==> config.mk <==
export PLATFORM = asap7
export DESIGN_NAME = pipe_stage_reg_flat
export DESIGN_NICKNAME = d
export VERILOG_FILES = /design/src/rtl/pipe_stage_if.sv /design/src/rtl/pipe_stage_reg.sv /design/src/flat_wrapper.sv
export SDC_FILE = /design/constraint.sdc
export NUM_CORES = 1
export LEC_CHECK = 0
export BUFFER_PORTS_ARGS = -buffer_cell BUFx2_ASAP7_75t_R
export CELL_PAD_IN_SITES_DETAIL_PLACEMENT = 0
export CELL_PAD_IN_SITES_GLOBAL_PLACEMENT = 1
export CORE_AREA = 1 1 13.3 10.5
export CORNER = TC
export CTS_BUF_LIST = BUFx8_ASAP7_75t_R
export DETAILED_ROUTE_END_ITERATION = 7
export DIE_AREA = 0 0 14.3 11.5
export GPL_ROUTABILITY_DRIVEN = 1
export PLACE_DENSITY = 0.86
export SYNTH_ARGS = -nofsm -noshare
export SYNTH_HDL_FRONTEND = slang
export SYNTH_SLANG_ARGS = --single-unit
export TNS_END_PERCENT = 50
==> constraint.sdc <==
# times in ps, capacitances in fF
create_clock -name clk -period 290 [get_ports clk]
set_input_delay 58 -clock clk [delete_from_list [all_inputs] [get_ports clk]]
set_output_delay 58 -clock clk [all_outputs]
set_load 3 [all_outputs]
==> src/rtl/pipe_stage_if.sv <==
// pipe_stage_if: handshake/payload bundle between a pipeline stage and its pipe_stage_reg.
interface pipe_stage_if #(
    parameter int DATA_W  = 32,
    parameter int CTRL_W  = 24,
    parameter int STALL_W = 6
);
    logic [STALL_W-1:0] stall;
    logic               flush;
    logic               in_valid;
    logic [CTRL_W-1:0]  in_ctrl;
    logic [DATA_W-1:0]  in_data;
    logic               out_valid;
    logic [CTRL_W-1:0]  out_ctrl;
    logic [DATA_W-1:0]  out_data;
    logic [1:0]         act;
    logic [7:0]         hold_cnt;
    logic               perf_clr;
    logic [31:0]        perf_stall;
    logic [31:0]        perf_bubble;
    modport master (
        output stall, flush, in_valid, in_ctrl, in_data, perf_clr,
        input  out_valid, out_ctrl, out_data, act, hold_cnt, perf_stall, perf_bubble
    );
    modport slave (
        input  stall, flush, in_valid, in_ctrl, in_data, perf_clr,
        output out_valid, out_ctrl, out_data, act, hold_cnt, perf_stall, perf_bubble
    );
endinterface

==> src/rtl/pipe_stage_reg.sv <==
// pipe_stage_reg: inter-stage pipeline register with flush, stall-vector hold/bubble and hold tracking.
// Define PIPE_STAGE_PERF_EN to build the stall/bubble performance counters.
module pipe_stage_reg #(
    parameter int DATA_W               = 32,
    parameter int CTRL_W               = 24,
    parameter int STALL_W              = 6,
    parameter int STAGE                = 3,
    parameter bit CLEAR_DATA_ON_BUBBLE = 1'b1
) (
    input logic         clk,
    input logic         rst,
    pipe_stage_if.slave bus
);
    typedef enum logic [1:0] {ACT_FLUSH, ACT_ADV, ACT_HOLD, ACT_BUB} act_t;

    logic              r_valid;
    logic [CTRL_W-1:0] r_ctrl;
    logic [DATA_W-1:0] r_data;
    act_t              r_act;
    logic [7:0]        r_hold;
    logic              w_s_up;
    logic              w_s_dn;
    logic              w_take;
    act_t              w_act;
    logic [DATA_W-1:0] w_data;
    logic              w_unused;

    assign w_s_up   = bus.stall[STAGE];
    assign w_unused = ^{bus.stall, bus.perf_clr};

    // The last stage has nobody downstream to stall it, so it can only bubble.
    generate
        if (STAGE < STALL_W - 1) begin : g_dn
            assign w_s_dn = bus.stall[STAGE+1];
        end else begin : g_top
            assign w_s_dn = 1'b0;
        end
    endgenerate

    always_comb begin
        w_act  = bus.flush ? ACT_FLUSH : !w_s_up ? ACT_ADV : w_s_dn ? ACT_HOLD : ACT_BUB;
        w_take = (w_act == ACT_ADV) && bus.in_valid;
        w_data = (w_act == ACT_ADV && (bus.in_valid || !CLEAR_DATA_ON_BUBBLE)) ? bus.in_data
               : CLEAR_DATA_ON_BUBBLE ? '0 : r_data;
    end

    always_ff @(posedge clk) begin
        if (rst) begin
            r_valid <= 1'b0;
            r_ctrl  <= '0;
            r_data  <= '0;
            r_act   <= ACT_FLUSH;
            r_hold  <= '0;
        end else begin
            r_act  <= w_act;
            r_hold <= (w_act != ACT_HOLD) ? 8'd0 : (r_hold == 8'hFF) ? r_hold : r_hold + 8'd1;
            if (w_act != ACT_HOLD) begin
                r_valid <= w_take;
                r_ctrl  <= w_take ? bus.in_ctrl : '0;
                r_data  <= w_data;
            end
        end
    end

    assign bus.out_valid = r_valid;
    assign bus.out_ctrl  = r_ctrl;
    assign bus.out_data  = r_data;
    assign bus.act       = r_act;
    assign bus.hold_cnt  = r_hold;

`ifdef PIPE_STAGE_PERF_EN
    logic [31:0] r_perf_stall;
    logic [31:0] r_perf_bubble;

    always_ff @(posedge clk) begin
        if (rst || bus.perf_clr) begin
            r_perf_stall  <= '0;
            r_perf_bubble <= '0;
        end else begin
            r_perf_stall  <= r_perf_stall + {31'd0, w_act == ACT_HOLD};
            r_perf_bubble <= r_perf_bubble + {31'd0, w_act == ACT_BUB};
        end
    end

    assign bus.perf_stall  = r_perf_stall;
    assign bus.perf_bubble = r_perf_bubble;
`else
    assign bus.perf_stall  = '0;
    assign bus.perf_bubble = '0;
`endif
endmodule

==> src/flat_wrapper.sv <==
// flat-port wrapper written by rule: the top's interface ports become plain ports
module pipe_stage_reg_flat 
#(
    parameter int DATA_W               = 32,
    parameter int CTRL_W               = 24,
    parameter int STALL_W              = 6,
    parameter int STAGE                = 3,
    parameter bit CLEAR_DATA_ON_BUBBLE = 1'b1
)
  (clk, rst, bus_stall, bus_flush, bus_in_valid, bus_in_ctrl, bus_in_data, bus_perf_clr, bus_out_valid, bus_out_ctrl, bus_out_data, bus_act, bus_hold_cnt, bus_perf_stall, bus_perf_bubble);
  pipe_stage_if #(.DATA_W(DATA_W), .CTRL_W(CTRL_W), .STALL_W(STALL_W)) bus_i ();
  input logic clk;
  input logic rst;
  input wire logic [$bits(bus_i.stall)-1:0] bus_stall;
  input wire logic [$bits(bus_i.flush)-1:0] bus_flush;
  input wire logic [$bits(bus_i.in_valid)-1:0] bus_in_valid;
  input wire logic [$bits(bus_i.in_ctrl)-1:0] bus_in_ctrl;
  input wire logic [$bits(bus_i.in_data)-1:0] bus_in_data;
  input wire logic [$bits(bus_i.perf_clr)-1:0] bus_perf_clr;
  output wire logic [$bits(bus_i.out_valid)-1:0] bus_out_valid;
  output wire logic [$bits(bus_i.out_ctrl)-1:0] bus_out_ctrl;
  output wire logic [$bits(bus_i.out_data)-1:0] bus_out_data;
  output wire logic [$bits(bus_i.act)-1:0] bus_act;
  output wire logic [$bits(bus_i.hold_cnt)-1:0] bus_hold_cnt;
  output wire logic [$bits(bus_i.perf_stall)-1:0] bus_perf_stall;
  output wire logic [$bits(bus_i.perf_bubble)-1:0] bus_perf_bubble;
  assign bus_i.stall = bus_stall;
  assign bus_i.flush = bus_flush;
  assign bus_i.in_valid = bus_in_valid;
  assign bus_i.in_ctrl = bus_in_ctrl;
  assign bus_i.in_data = bus_in_data;
  assign bus_i.perf_clr = bus_perf_clr;
  assign bus_out_valid = bus_i.out_valid;
  assign bus_out_ctrl = bus_i.out_ctrl;
  assign bus_out_data = bus_i.out_data;
  assign bus_act = bus_i.act;
  assign bus_hold_cnt = bus_i.hold_cnt;
  assign bus_perf_stall = bus_i.perf_stall;
  assign bus_perf_bubble = bus_i.perf_bubble;
  pipe_stage_reg #(.DATA_W(DATA_W), .CTRL_W(CTRL_W), .STALL_W(STALL_W), .STAGE(STAGE), .CLEAR_DATA_ON_BUBBLE(CLEAR_DATA_ON_BUBBLE)) u_core (.clk(clk), .rst(rst), .bus(bus_i));
endmodule
---- Word-level counts from Yosys, hierarchy flattened ----
Index checks and enable logic that the tools add are counted.
operators by class
  add/sub/neg operators ................... 1
  equality and inequality tests ........... 3
  mux-type cells .......................... 5
  reductions and logical operators ........ 2
operator list
  operator             number
  $mux 32              1
  $mux 24              1
  $add 8x1->8 const B  1
  $eq 8x8->1 const B   1
  $mux 2               2
  $eq 2x1->1 const B   1
  $ne 2x2->1 const B   1
  $reduce_or 2->1      1
  $logic_and 1x1->1    1
  $mux 1               1
storage, ports and cells
  register bits ........................... 67
  bits of input ports ..................... 67
  output and inout bits ................... 131
  logic and storage cells ................. 16

---- Longest topological paths before layout ----
Gate-level depths: netlist of the first run.
  depth after elaboration ................. 6
  depth in mapped cells ................... 5
  depth with buffers taken out ............ 3

---- Worst setup path before layout of the first run ----
Ideal clock, no wire load.
  path type ............................... input to register
  start point ............................. input bus_flush
  end point ............................... register u_core.r_ctrl[10], in the netlist u_core.bus.out_ctrl[10]
  setup time .............................. 18.9 ps
  data arrival time ....................... 177.7 ps
  required time ........................... 271.1 ps
  slack ................................... 93.5 ps
  stages on the path ...................... 5
  path buffers ............................ 2
  cell sequence ........................... NOR2x1 AND3x1 BUFx6f BUFx2 AO22x2
between the ends
  word-level cells in the longest chain between the ends .. 4
  elaborated cells on any way between the ends .. 5
  classes of those cells .................. 2 x eq/ne; 2 x mux; 1 x reduce/logical
ends and longest elaborated chain
  element               line                  source
  from (decl)           flat_wrapper.sv:15    input wire logic [$bits(bus_i.flush)-1:0] bus_flush;
  $mux 2 *              pipe_stage_reg.sv:41  w_act = bus.flush ? ACT_FLUSH : !w_s_up ? ACT_ADV : w_s_dn ? ACT_HOLD : ACT_BUB;
  $eq 2x1->1            pipe_stage_reg.sv:42  w_take = (w_act == ACT_ADV) && bus.in_valid;
  $logic_and 1x1->1     pipe_stage_reg.sv:42
  $mux 24               pipe_stage_reg.sv:59  r_ctrl <= w_take ? bus.in_ctrl : '0;
  to (signal assigned)  pipe_stage_reg.sv:59
  to (decl)             pipe_stage_reg.sv:17  logic [CTRL_W-1:0] r_ctrl;
Mark *: on every way between the ends. The rest lies on a longest branch, timed or not.
A chain may end at the register's enable or synchronous reset.

---- Worst setup path in the final report of the first run ----
  start point ............................. register u_core.r_hold[4], in the netlist u_core.bus.hold_cnt[4]
  end point ............................... output bus_hold_cnt[4]
RTL lines
  element                 line                  source
  from (decl)             pipe_stage_reg.sv:20  logic [7:0] r_hold;
  from (signal assigned)  pipe_stage_reg.sv:56  r_hold <= (w_act != ACT_HOLD) ? 8'd0 : (r_hold == 8'hFF) ? r_hold : r_hold + 8'd1;
  to (decl)               flat_wrapper.sv:24    output wire logic [$bits(bus_i.hold_cnt)-1:0] bus_hold_cnt;
No word-level cell between the ends.

==> metrics.csv, run 1 <==
stage,metric,value,unit
routing,wl,820,um
sta,slew_viol_final,0,
floorplan,pin_count,198,
sta,relSlewSlack,0.761,
flow_run,maxCapViolCount,0,
worst_setup_path,worst-setup-path-type,register to primary output,
sta,setup-violations-final,0,
yosys,yosys-top-cells-count,"BUFx2, INVx1, DFFHQNx1",
sta,tns,0,ps
routing,drc,0,
clocking,clk_latency,52,ps
global_route,overflow,0,
final_layout,fin_area,50.2,um^2
worst_setup_path,cp_max_fo,7,
global_route,grt_pass1_wl,1.29,mm
sta,post-route-period-util,0.796,
routing,via_count,2755,
global_route,grt_pass1_vias,2798,
yosys,synthTopCellsByArea,"DFFHQNx1, AO22x2, BUFx2, INVx1, AO22x1",
yosys,ys_ff_latch,67,
power_and_ir_drop,p_leak,45.1,nW
placement,place_area,48.2,um^2
clocking,clockRootBuffer,BUFx8,
worst_setup_path,end_kind,primary output,
sta,layout_min_cycle_time,231,ps
worst_hold_path,hold_depth,2,
clocking,cts.path.max_buffers,2,
final_layout,nets,497,
yosys,yosys.area.top_type,DFFHQNx1,
floorplan,start_util,0.355,
floorplan,fp-row-count,34,
yosys,yosysWarnings,1,
sta,hold_ws,26.8,ps
final_layout,fill_cells,552,
clocking,cts_hold_buffers,0,
worst_setup_path,r2r_slack,82,ps
sta,fmax,4330,MHz
yosys,yosysMostFrequentCell,BUFx2,
worst_setup_path,required,232,ps
power_and_ir_drop,pwr_density_cell,11000,nW/um^2
final_layout,syn_to_final_growth,25.6,%
outcome,outcome,completed,
yosys,yosys_most_used_dff,DFFHQNx1,
routing,postRouteAntennaNets,0,
worst_hold_path,min_to,u_core.bus.out_ctrl[5],
floorplan,die_x,14.3,um
worst_setup_path,reg2reg_from,u_core.bus.hold_cnt[0],
worst_hold_path,hold_path.class,input port to register,
final_layout,final_core_util,0.446,
clocking,postCtsSetupRepairBufs,0,
yosys,async_flop_share,0,
placement,io_buffers,128,
floorplan,die_h,11.5,um
clocking,cts_tree,done,
power_and_ir_drop,ir_drop,0.00304,V
worst_setup_path,reg2reg_to,u_core.bus.hold_cnt[5],
yosys,syn-cell-area,39.9,um^2
routing,viasPerCell,5.50,
routing,drt_iter0_drc,41,
floorplan,coreArea,113,um^2
sta,grt_setup_unrepaired,no,
yosys,seq_area_frac_synth,0.489,
global_route,grt.total_usage,0.0612,
routing,wl_per_cell,1.64,um
yosys,syn_avg_cell_area,0.132,um^2
yosys,synth_top_area_share,0.489,
yosys,netlist_instances,303,
worst_setup_path,crit_path_start_kind,register,
sta,skew,2.00,ps
placement,gp_congestion,0.577,
clocking,cts_resized,0,
worst_setup_path,arrival,173,ps
clocking,path_clk_slew,15,ps
clocking,cts_buffers,9,
placement,place_hpwl,651,um
final_layout,diodes,0,
yosys,synth.distinct_cells,24,
worst_hold_path,hold_start,bus_in_ctrl[5],
clocking,cts_sinks,67,
sta,tightest_slew,76.5,ps
worst_setup_path,rr_worst_depth,3,
final_layout,drive_above_1_share,0.464,
clocking,h-tree-depth,3,
global_route,grt_max_degree,42,
routing,drt_pass1_iterations,3,
sta,hold_viol_final,0,
floorplan,dieArea,164,um^2
state kept, by name (all words and copies together) (netlist names):
name and cells:
u_core.bus.act 2, u_core.bus.hold_cnt 8, u_core.bus.out_ctrl 24, u_core.bus.out_data 32, u_core.bus.out_valid 1
routing by layer:
layer / up-vias / track usage / wire length, um
M1: 1093 / - / -
M2: 1284 / 0.126 / 304
M3: 264 / 0.0970 / 304
M4: 114 / 0.0483 / 125
M5: 0 / 0.0364 / 84
M6: 0 / 0 / 0
M7: - / 0 / 0
metrics by stage:
stage | power [mW] | worst slack (ps) | cells
final | 0.552 | 59.2 | 501
after global routing | 0.569 | 51.8 | 501
after CTS | 0.558 | 57.9 | 501
after detailed placement | 0.345 | 60.9 | 487
after global placement | 0.344 | 60.9 | 487
after floorplan | 0.340 | 93.5 | 366
cell usage in the layout, fill, tap and decap left out, drive strengths merged, types with 2 or more instances in the layout:
cell    instances
INV            73
AND3            4
OA211           4
OA21            3
TIELO          64
NAND2           4
NOR2            3
OR4             3
DFFHQN         67
AO21            2
OR2             2
BUF           142
OAI21           2
AO22           56
cell families (layout without fill, tap and decap cells):
logic type / count (synthesis) / in the layout / share of synthesized area
buffers and inverters: 148 / 215 / 0.232
AOI/OAI and AO/OA: 67 / 67 / 0.229
DFF: 67 / 67 / 0.489
and+or+nand+nor: 20 / 20 / 0.0482
other: 1 / 64 / 0.00110
critical path, cell delays in order, from the launching register on:
cell and delay, ps:
DFFHQNx1 78, INVx1 15, BUFx2 26
power breakdown:
group	internal, mW	switching, mW	leakage [nW]
Sequential	0.281	0.00149	14.8
Clock	0.120	0.0945	2.59
Combinational	0.0203	0.0340	27.7
final cells by class:
type	count	area (um^2)	area share
clock buffer	10	1.75	0.0349
clock inverter	4	0.233	0.00465
inverter	69	3.03	0.0605
multi-input combinational	87	11.1	0.221
sequential	67	19.5	0.390
tap	68	1.98	0.0395
tie	64	2.80	0.0558
timing repair buffer	132	9.74	0.194
how the worst max path moves through the flow:
stage | slack (ps) | to | cells past startpoint | from
after CTS | 58 | bus_hold_cnt[4] | 2 | u_core.bus.hold_cnt[4]
after detailed placement | 61 | u_core.bus.out_ctrl[18] | 5 | bus_flush
after global routing | 52 | bus_hold_cnt[4] | 2 | u_core.bus.hold_cnt[4]
after floorplan | 93 | u_core.bus.out_ctrl[10] | 5 | bus_flush
final | 59 | bus_hold_cnt[4] | 2 | u_core.bus.hold_cnt[4]
after global placement | 61 | u_core.bus.out_ctrl[18] | 5 | bus_flush
Note: power is estimated with default switching activity, not from simulation.
==> run 2: changes to the inputs <==
Settings changed: ABC_AREA set to 1, CORE_AREA 1 1 13.3 10.5 to 1 1 15.2 11.9, DIE_AREA 0 0 14.3 11.5 to 0 0 16.2 12.9, PLACE_DENSITY 0.86 to 0.76.
Clock period 290 ps to 210 ps, I/O delays scaled along.
==> metrics.csv, run 2 <==
stage,metric,value,unit
final_layout,fill_cells,767,
sta,hold_ws,6.51,ps
placement,io_buffers,128,
routing,wl,942,um
floorplan,fp-row-count,40,
worst_setup_path,slowest_delay,67,ps
global_route,grt.total_usage,0.0551,
yosys,yosys.area.top_type,DFFHQNx1,
floorplan,die_h,12.9,um
yosys,synth.distinct_cells,25,
worst_setup_path,worst-setup-path-type,register to primary output,
placement,place_hpwl,742,um
sta,tns,0,ps
worst_setup_path,rr_worst_depth,6,
outcome,outcome,completed,
yosys,seq_area_frac_synth,0.425,
worst_hold_path,hold_depth,3,
sta,slew_viol_final,0,
worst_setup_path,cp_max_fo,3,
sta,layout_min_cycle_time,204,ps
routing,drc,0,
routing,drt_pass1_iterations,4,
clocking,clk_latency,54,ps
yosys,async_flop_share,0,
placement,gp_congestion,0.566,
routing,wl_per_cell,1.63,um
flow_run,maxCapViolCount,0,
sta,skew,2.96,ps
clocking,clockRootBuffer,BUFx8,
worst_setup_path,required,168,ps
routing,viasPerCell,5.29,
worst_setup_path,arrival,162,ps
placement,place_area,54.7,um^2
worst_hold_path,hold_path.class,input port to register,
floorplan,coreArea,153,um^2
power_and_ir_drop,pwr_density_cell,14400,nW/um^2
clocking,path_clk_slew,16,ps
final_layout,diodes,0,
final_layout,final_cell_mix,"BUFx2, INVx1, DFFHQNx1, TIELOx1, AND2x2",
final_layout,syn_to_final_growth,24.1,%
yosys,yosysWarnings,1,
routing,wl_m2,344,um
clocking,cts_sinks,67,
worst_setup_path,critPathSlowestCell,DFFHQNx1,
routing,routed-wl-m4,130,um
sta,grt_setup_unrepaired,no,
floorplan,start_util,0.301,
clocking,h-tree-depth,3,
floorplan,pin_count,198,
sta,hold_viol_final,0,
routing,via_count,3059,
power_and_ir_drop,ir_drop,0.00450,V
final_layout,final_common_cell,BUFx2,
yosys,yosysMostFrequentCell,INVx1,
sta,setup-violations-final,0,
yosys,syn_avg_cell_area,0.126,um^2
routing,postRouteAntennaNets,0,
yosys,synthTopCellsByArea,"DFFHQNx1, AO22x2, BUFx2, AND2x2, INVx1",
power_and_ir_drop,p_leak,51.2,nW
worst_setup_path,crit_path_start_kind,register,
global_route,grt_pass1_vias,3250,
worst_setup_path,path_cells,INVx1 -> BUFx2,
yosys,netlist_instances,364,
yosys,yosys-top-cells-count,"INVx1, BUFx2, DFFHQNx1",
routing,wl_m3,370,um
yosys,synth_top_area_share,0.425,
routing,drt_iter0_drc,18,
clocking,cts_buffers,9,
clocking,cts.path.max_buffers,2,
global_route,grt_pass1_wl,1.46,mm
yosys,syn-cell-area,46.0,um^2
final_layout,drive_above_1_share,0.516,
clocking,cts_tree,done,
worst_setup_path,end_kind,primary output,
final_layout,fin_area,57.0,um^2
yosys,yosys_most_used_dff,DFFHQNx1,
sta,tightest_slew,75.6,ps
floorplan,die_x,16.2,um
final_layout,largest_reg_flops,32,
global_route,overflow,0,
sta,post-route-period-util,0.969,
floorplan,dieArea,209,um^2
global_route,grt_max_degree,29,
final_layout,nets,560,
sta,fmax,4910,MHz
yosys,ys_ff_latch,67,
sta,relSlewSlack,0.764,
## run 2: changes by cell type after synthesis, moves of 4 or more
cell and change:
OAI22x1 +11, AO22x1 -8, AOI21x1 +7, AND2x2 +45, OA211x2 -4, INVx1 +10, INVx2 +4, XOR2x2 +4
## run 2: final cells by class
cell class,instances,area [um^2],share of cell area
Clock inverter,5,0.335,0.00588
Timing Repair Buffer,135,10.2,0.179
Multi-Input combinational cell,132,16.1,0.282
Inverter,84,3.79,0.0665
Tap cell,80,2.33,0.0409
Clock buffer,11,1.92,0.0337
Sequential cell,67,19.5,0.343
Tie cell,64,2.80,0.0491
## run 2: power breakdown
group / total [mW] / internal (mW) / switching [mW] / leakage, nW
Combinational: 0.102 / 0.0424 / 0.0594 / 33.5
Clock: 0.326 / 0.185 / 0.142 / 2.96
Sequential: 0.390 / 0.388 / 0.00256 / 14.8
Total: 0.819 / 0.615 / 0.204 / 51.2
## run 2: path summary, 6_finish.rpt
check                          start                       to  slack, ps
max           u_core.bus.hold_cnt[1]          bus_hold_cnt[1]          6
max reg2reg   u_core.bus.hold_cnt[0]   u_core.bus.hold_cnt[5]         16
min reg2reg  u_core.bus.out_data[27]  u_core.bus.out_data[27]         52
min                  bus_in_ctrl[23]  u_core.bus.out_ctrl[23]          7
## run 2: logic make-up after synthesis
| family | Yosys count | share of synthesized area |
|---|---|---|
| other cells | 1 | 0.000952 |
| simple gates | 60 | 0.129 |
| flops | 67 | 0.425 |
| xor+xnor | 5 | 0.0174 |
| compound gates | 67 | 0.203 |
| buf+inv | 164 | 0.224 |
## run 2: critical path, delay by kind of cell, from the launching register on
family                 cells  cell delay, ps
flip-flops                 1              67
buffers and inverters      2              41
## run 2: metrics by stage
stage	instances	utilization	power (mW)	worst slack, ps
5_1_grt	578	0.373	0.845	0.0945
3_3_place_gp	561	0.358	0.503	3.28
4_1_cts	578	0.373	0.829	2.38
2_1_floorplan	427	-	0.494	31.2
6_report	578	0.373	0.819	6.44
3_5_place_dp	561	0.358	0.504	2.50
## run 2: layer usage
layer | up-vias | part of all wire | GRT usage
M1 | 1252 | - | -
M2 | 1446 | 0.37 | 0.108
M3 | 234 | 0.39 | 0.0901
M4 | 127 | 0.14 | 0.0438
M5 | 0 | 0.10 | 0.0343
M6 | 0 | 0 | 0
M7 | - | 0 | 0
## run 2: timing repair
action,4_1_cts,5_1_grt
hold buffers,0,0
setup endpoints to repair,1,1
setup buffers,1,0
resized for setup,0,1
endpoints found under the hold margin,0,0
==> run 3: changes to the inputs <==
Settings changed: PLACE_DENSITY 0.76 to unset, PLACE_DENSITY_LB_ADDON set to 0.1.
==> metrics.csv, run 3 (synthesized netlist as in run 2, its figures left out) <==
stage,metric,value,unit
final_layout,fin_area,57.1,um^2
routing,viasPerCell,5.29,
routing,via_count,3070,
sta,grt_setup_unrepaired,no,
sta,skew,2.81,ps
placement,dp_slack,-0.630,ps
sta,layout_min_cycle_time,202,ps
placement,gp_congestion,0.545,
global_route,grt_pass1_wl,1.46,mm
worst_hold_path,hold_start,bus_in_data[31],
final_layout,final_common_cell,BUFx2,
final_layout,final_core_util,0.373,
clocking,cts_tree,done,
global_route,overflow,0,
worst_setup_path,reg2reg_to,u_core.bus.hold_cnt[5],
sta,relSlewSlack,0.765,
clocking,clockRootBuffer,BUFx8,
routing,drt_pass1_iterations,2,
sta,setup-violations-final,0,
final_layout,largest_reg_flops,32,
worst_setup_path,cp_top_family,flip-flops,
routing,postRouteAntennaNets,0,
final_layout,drive_above_1_share,0.516,
clocking,cts_sinks,67,
worst_hold_path,min_to,u_core.bus.out_data[31],
worst_hold_path,hold_depth,3,
placement,place_hpwl,755,um
routing,wl_per_cell,1.69,um
worst_setup_path,required,168,ps
final_layout,nets,563,
global_route,grt_max_degree,27,
routing,drt_iter0_drc,17,
sta,final.setup.worst_slack,8.49,ps
outcome,outcome,completed,
routing,drc,0,
power_and_ir_drop,ir_drop,0.00379,V
clocking,cts.path.max_buffers,2,
sta,hold_viol_final,0,
worst_setup_path,slowest_delay,66,ps
worst_setup_path,arrival,160,ps
final_layout,fill_cells,804,
clocking,clk_latency,53,ps
floorplan,dieArea,209,um^2
worst_setup_path,path_cells,INVx1 -> BUFx2,
final_layout,syn_to_final_growth,24.1,%
placement,place_area,54.9,um^2
worst_setup_path,cp.depth,2,
final_layout,final_cell_mix,"BUFx2, INVx1, DFFHQNx1, TIELOx1, AND2x2",
worst_setup_path,critPathSlowestCell,DFFHQNx1,
floorplan,fp-row-count,40,
sta,post-route-period-util,0.960,
placement,io_buffers,128,
routing,wl,983,um
sta,fmax,4960,MHz
sta,tightest_slew,75.2,ps
floorplan,start_util,0.301,
floorplan,coreArea,153,um^2
floorplan,die_x,16.2,um
power_and_ir_drop,power.total,0.794,mW
floorplan,pin_count,198,
worst_setup_path,cp_max_fo,3,
power_and_ir_drop,pwr_density_cell,13900,nW/um^2
worst_setup_path,rr_worst_depth,6,
worst_setup_path,worst-setup-path-type,register to primary output,
worst_hold_path,hold_path.class,input port to register,
power_and_ir_drop,p_leak,51.3,nW
worst_setup_path,r2r_slack,19,ps
worst_setup_path,end_kind,primary output,
worst_setup_path,crit_path_start_kind,register,
worst_setup_path,reg2reg_from,u_core.bus.hold_cnt[0],
final_layout,diodes,0,
sta,slew_viol_final,0,
floorplan,die_h,12.9,um
clocking,cts_buffers,9,
sta,hold_ws,7.16,ps
clocking,h-tree-depth,3,
global_route,grt_pass1_vias,3068,
flow_run,maxCapViolCount,0,
worst_setup_path,path_buf_inv,2,
global_route,grt.total_usage,0.0559,
clocking,path_clk_slew,16,ps
## run 3: changes by cell type in the layout (fill, tap and decap cells not counted), sizes merged
cell  delta
BUF      +2
## run 3: metal layers
layer,vias up,track usage,wire (um)
M2,1454,0.119,398
M6,0,0,0
M7,-,0,0
M4,117,0.0442,140
M1,1257,-,-
M5,2,0.0337,100
M3,240,0.0845,343
## run 3: where the power goes
group	internal (mW)	total (mW)	switching, mW
clock network	0.166	0.301	0.134
registers	0.388	0.391	0.00252
logic	0.0429	0.103	0.0596
total	0.597	0.794	0.197
## run 3: what timing repair did
item                                    in CTS  in global routing
hold buffers                                 0                  0
hold endpoints to repair                     0                  0
setup buffers                                1                  0
gates resized for setup                      0                  1
endpoints found under the setup margin       1                  1
## run 3: worst max path at each step
stage / from / to
2_1_floorplan: u_core.bus.hold_cnt[1] / u_core.bus.hold_cnt[0]
3_3_place_gp: bus_flush / u_core.bus.out_data[22]
3_5_place_dp: bus_flush / u_core.bus.out_data[22]
4_1_cts: u_core.bus.hold_cnt[4] / bus_hold_cnt[4]
5_1_grt: u_core.bus.hold_cnt[2] / bus_hold_cnt[2]
6_report: u_core.bus.hold_cnt[1] / bus_hold_cnt[1]
## run 3: worst reg2reg max path: cells and delay by family, from the launching register on
kind | cells | stage delay (ps)
DFF | 1 | 55
and+or+nand+nor | 4 | 89
buffers and inverters | 1 | 24
AOI/OAI and AO/OA | 1 | 17
## run 3: per-stage QoR
stage,instances,TNS [ps]
global placement,564,-0.746
floorplan,427,0
global route,580,0
finish,580,0
detailed placement,564,-3.46
CTS,580,0
## run 3: area by class of cell
class	instances	area (um^2)	share of cell area
tie	64	2.80	0.0491
inverter	84	3.79	0.0664
clock buffer	10	1.75	0.0307
multi-input combinational	132	16.1	0.282
timing repair buffer	138	10.5	0.184
clock inverter	5	0.262	0.00460
tap	80	2.33	0.0409
sequential	67	19.5	0.342
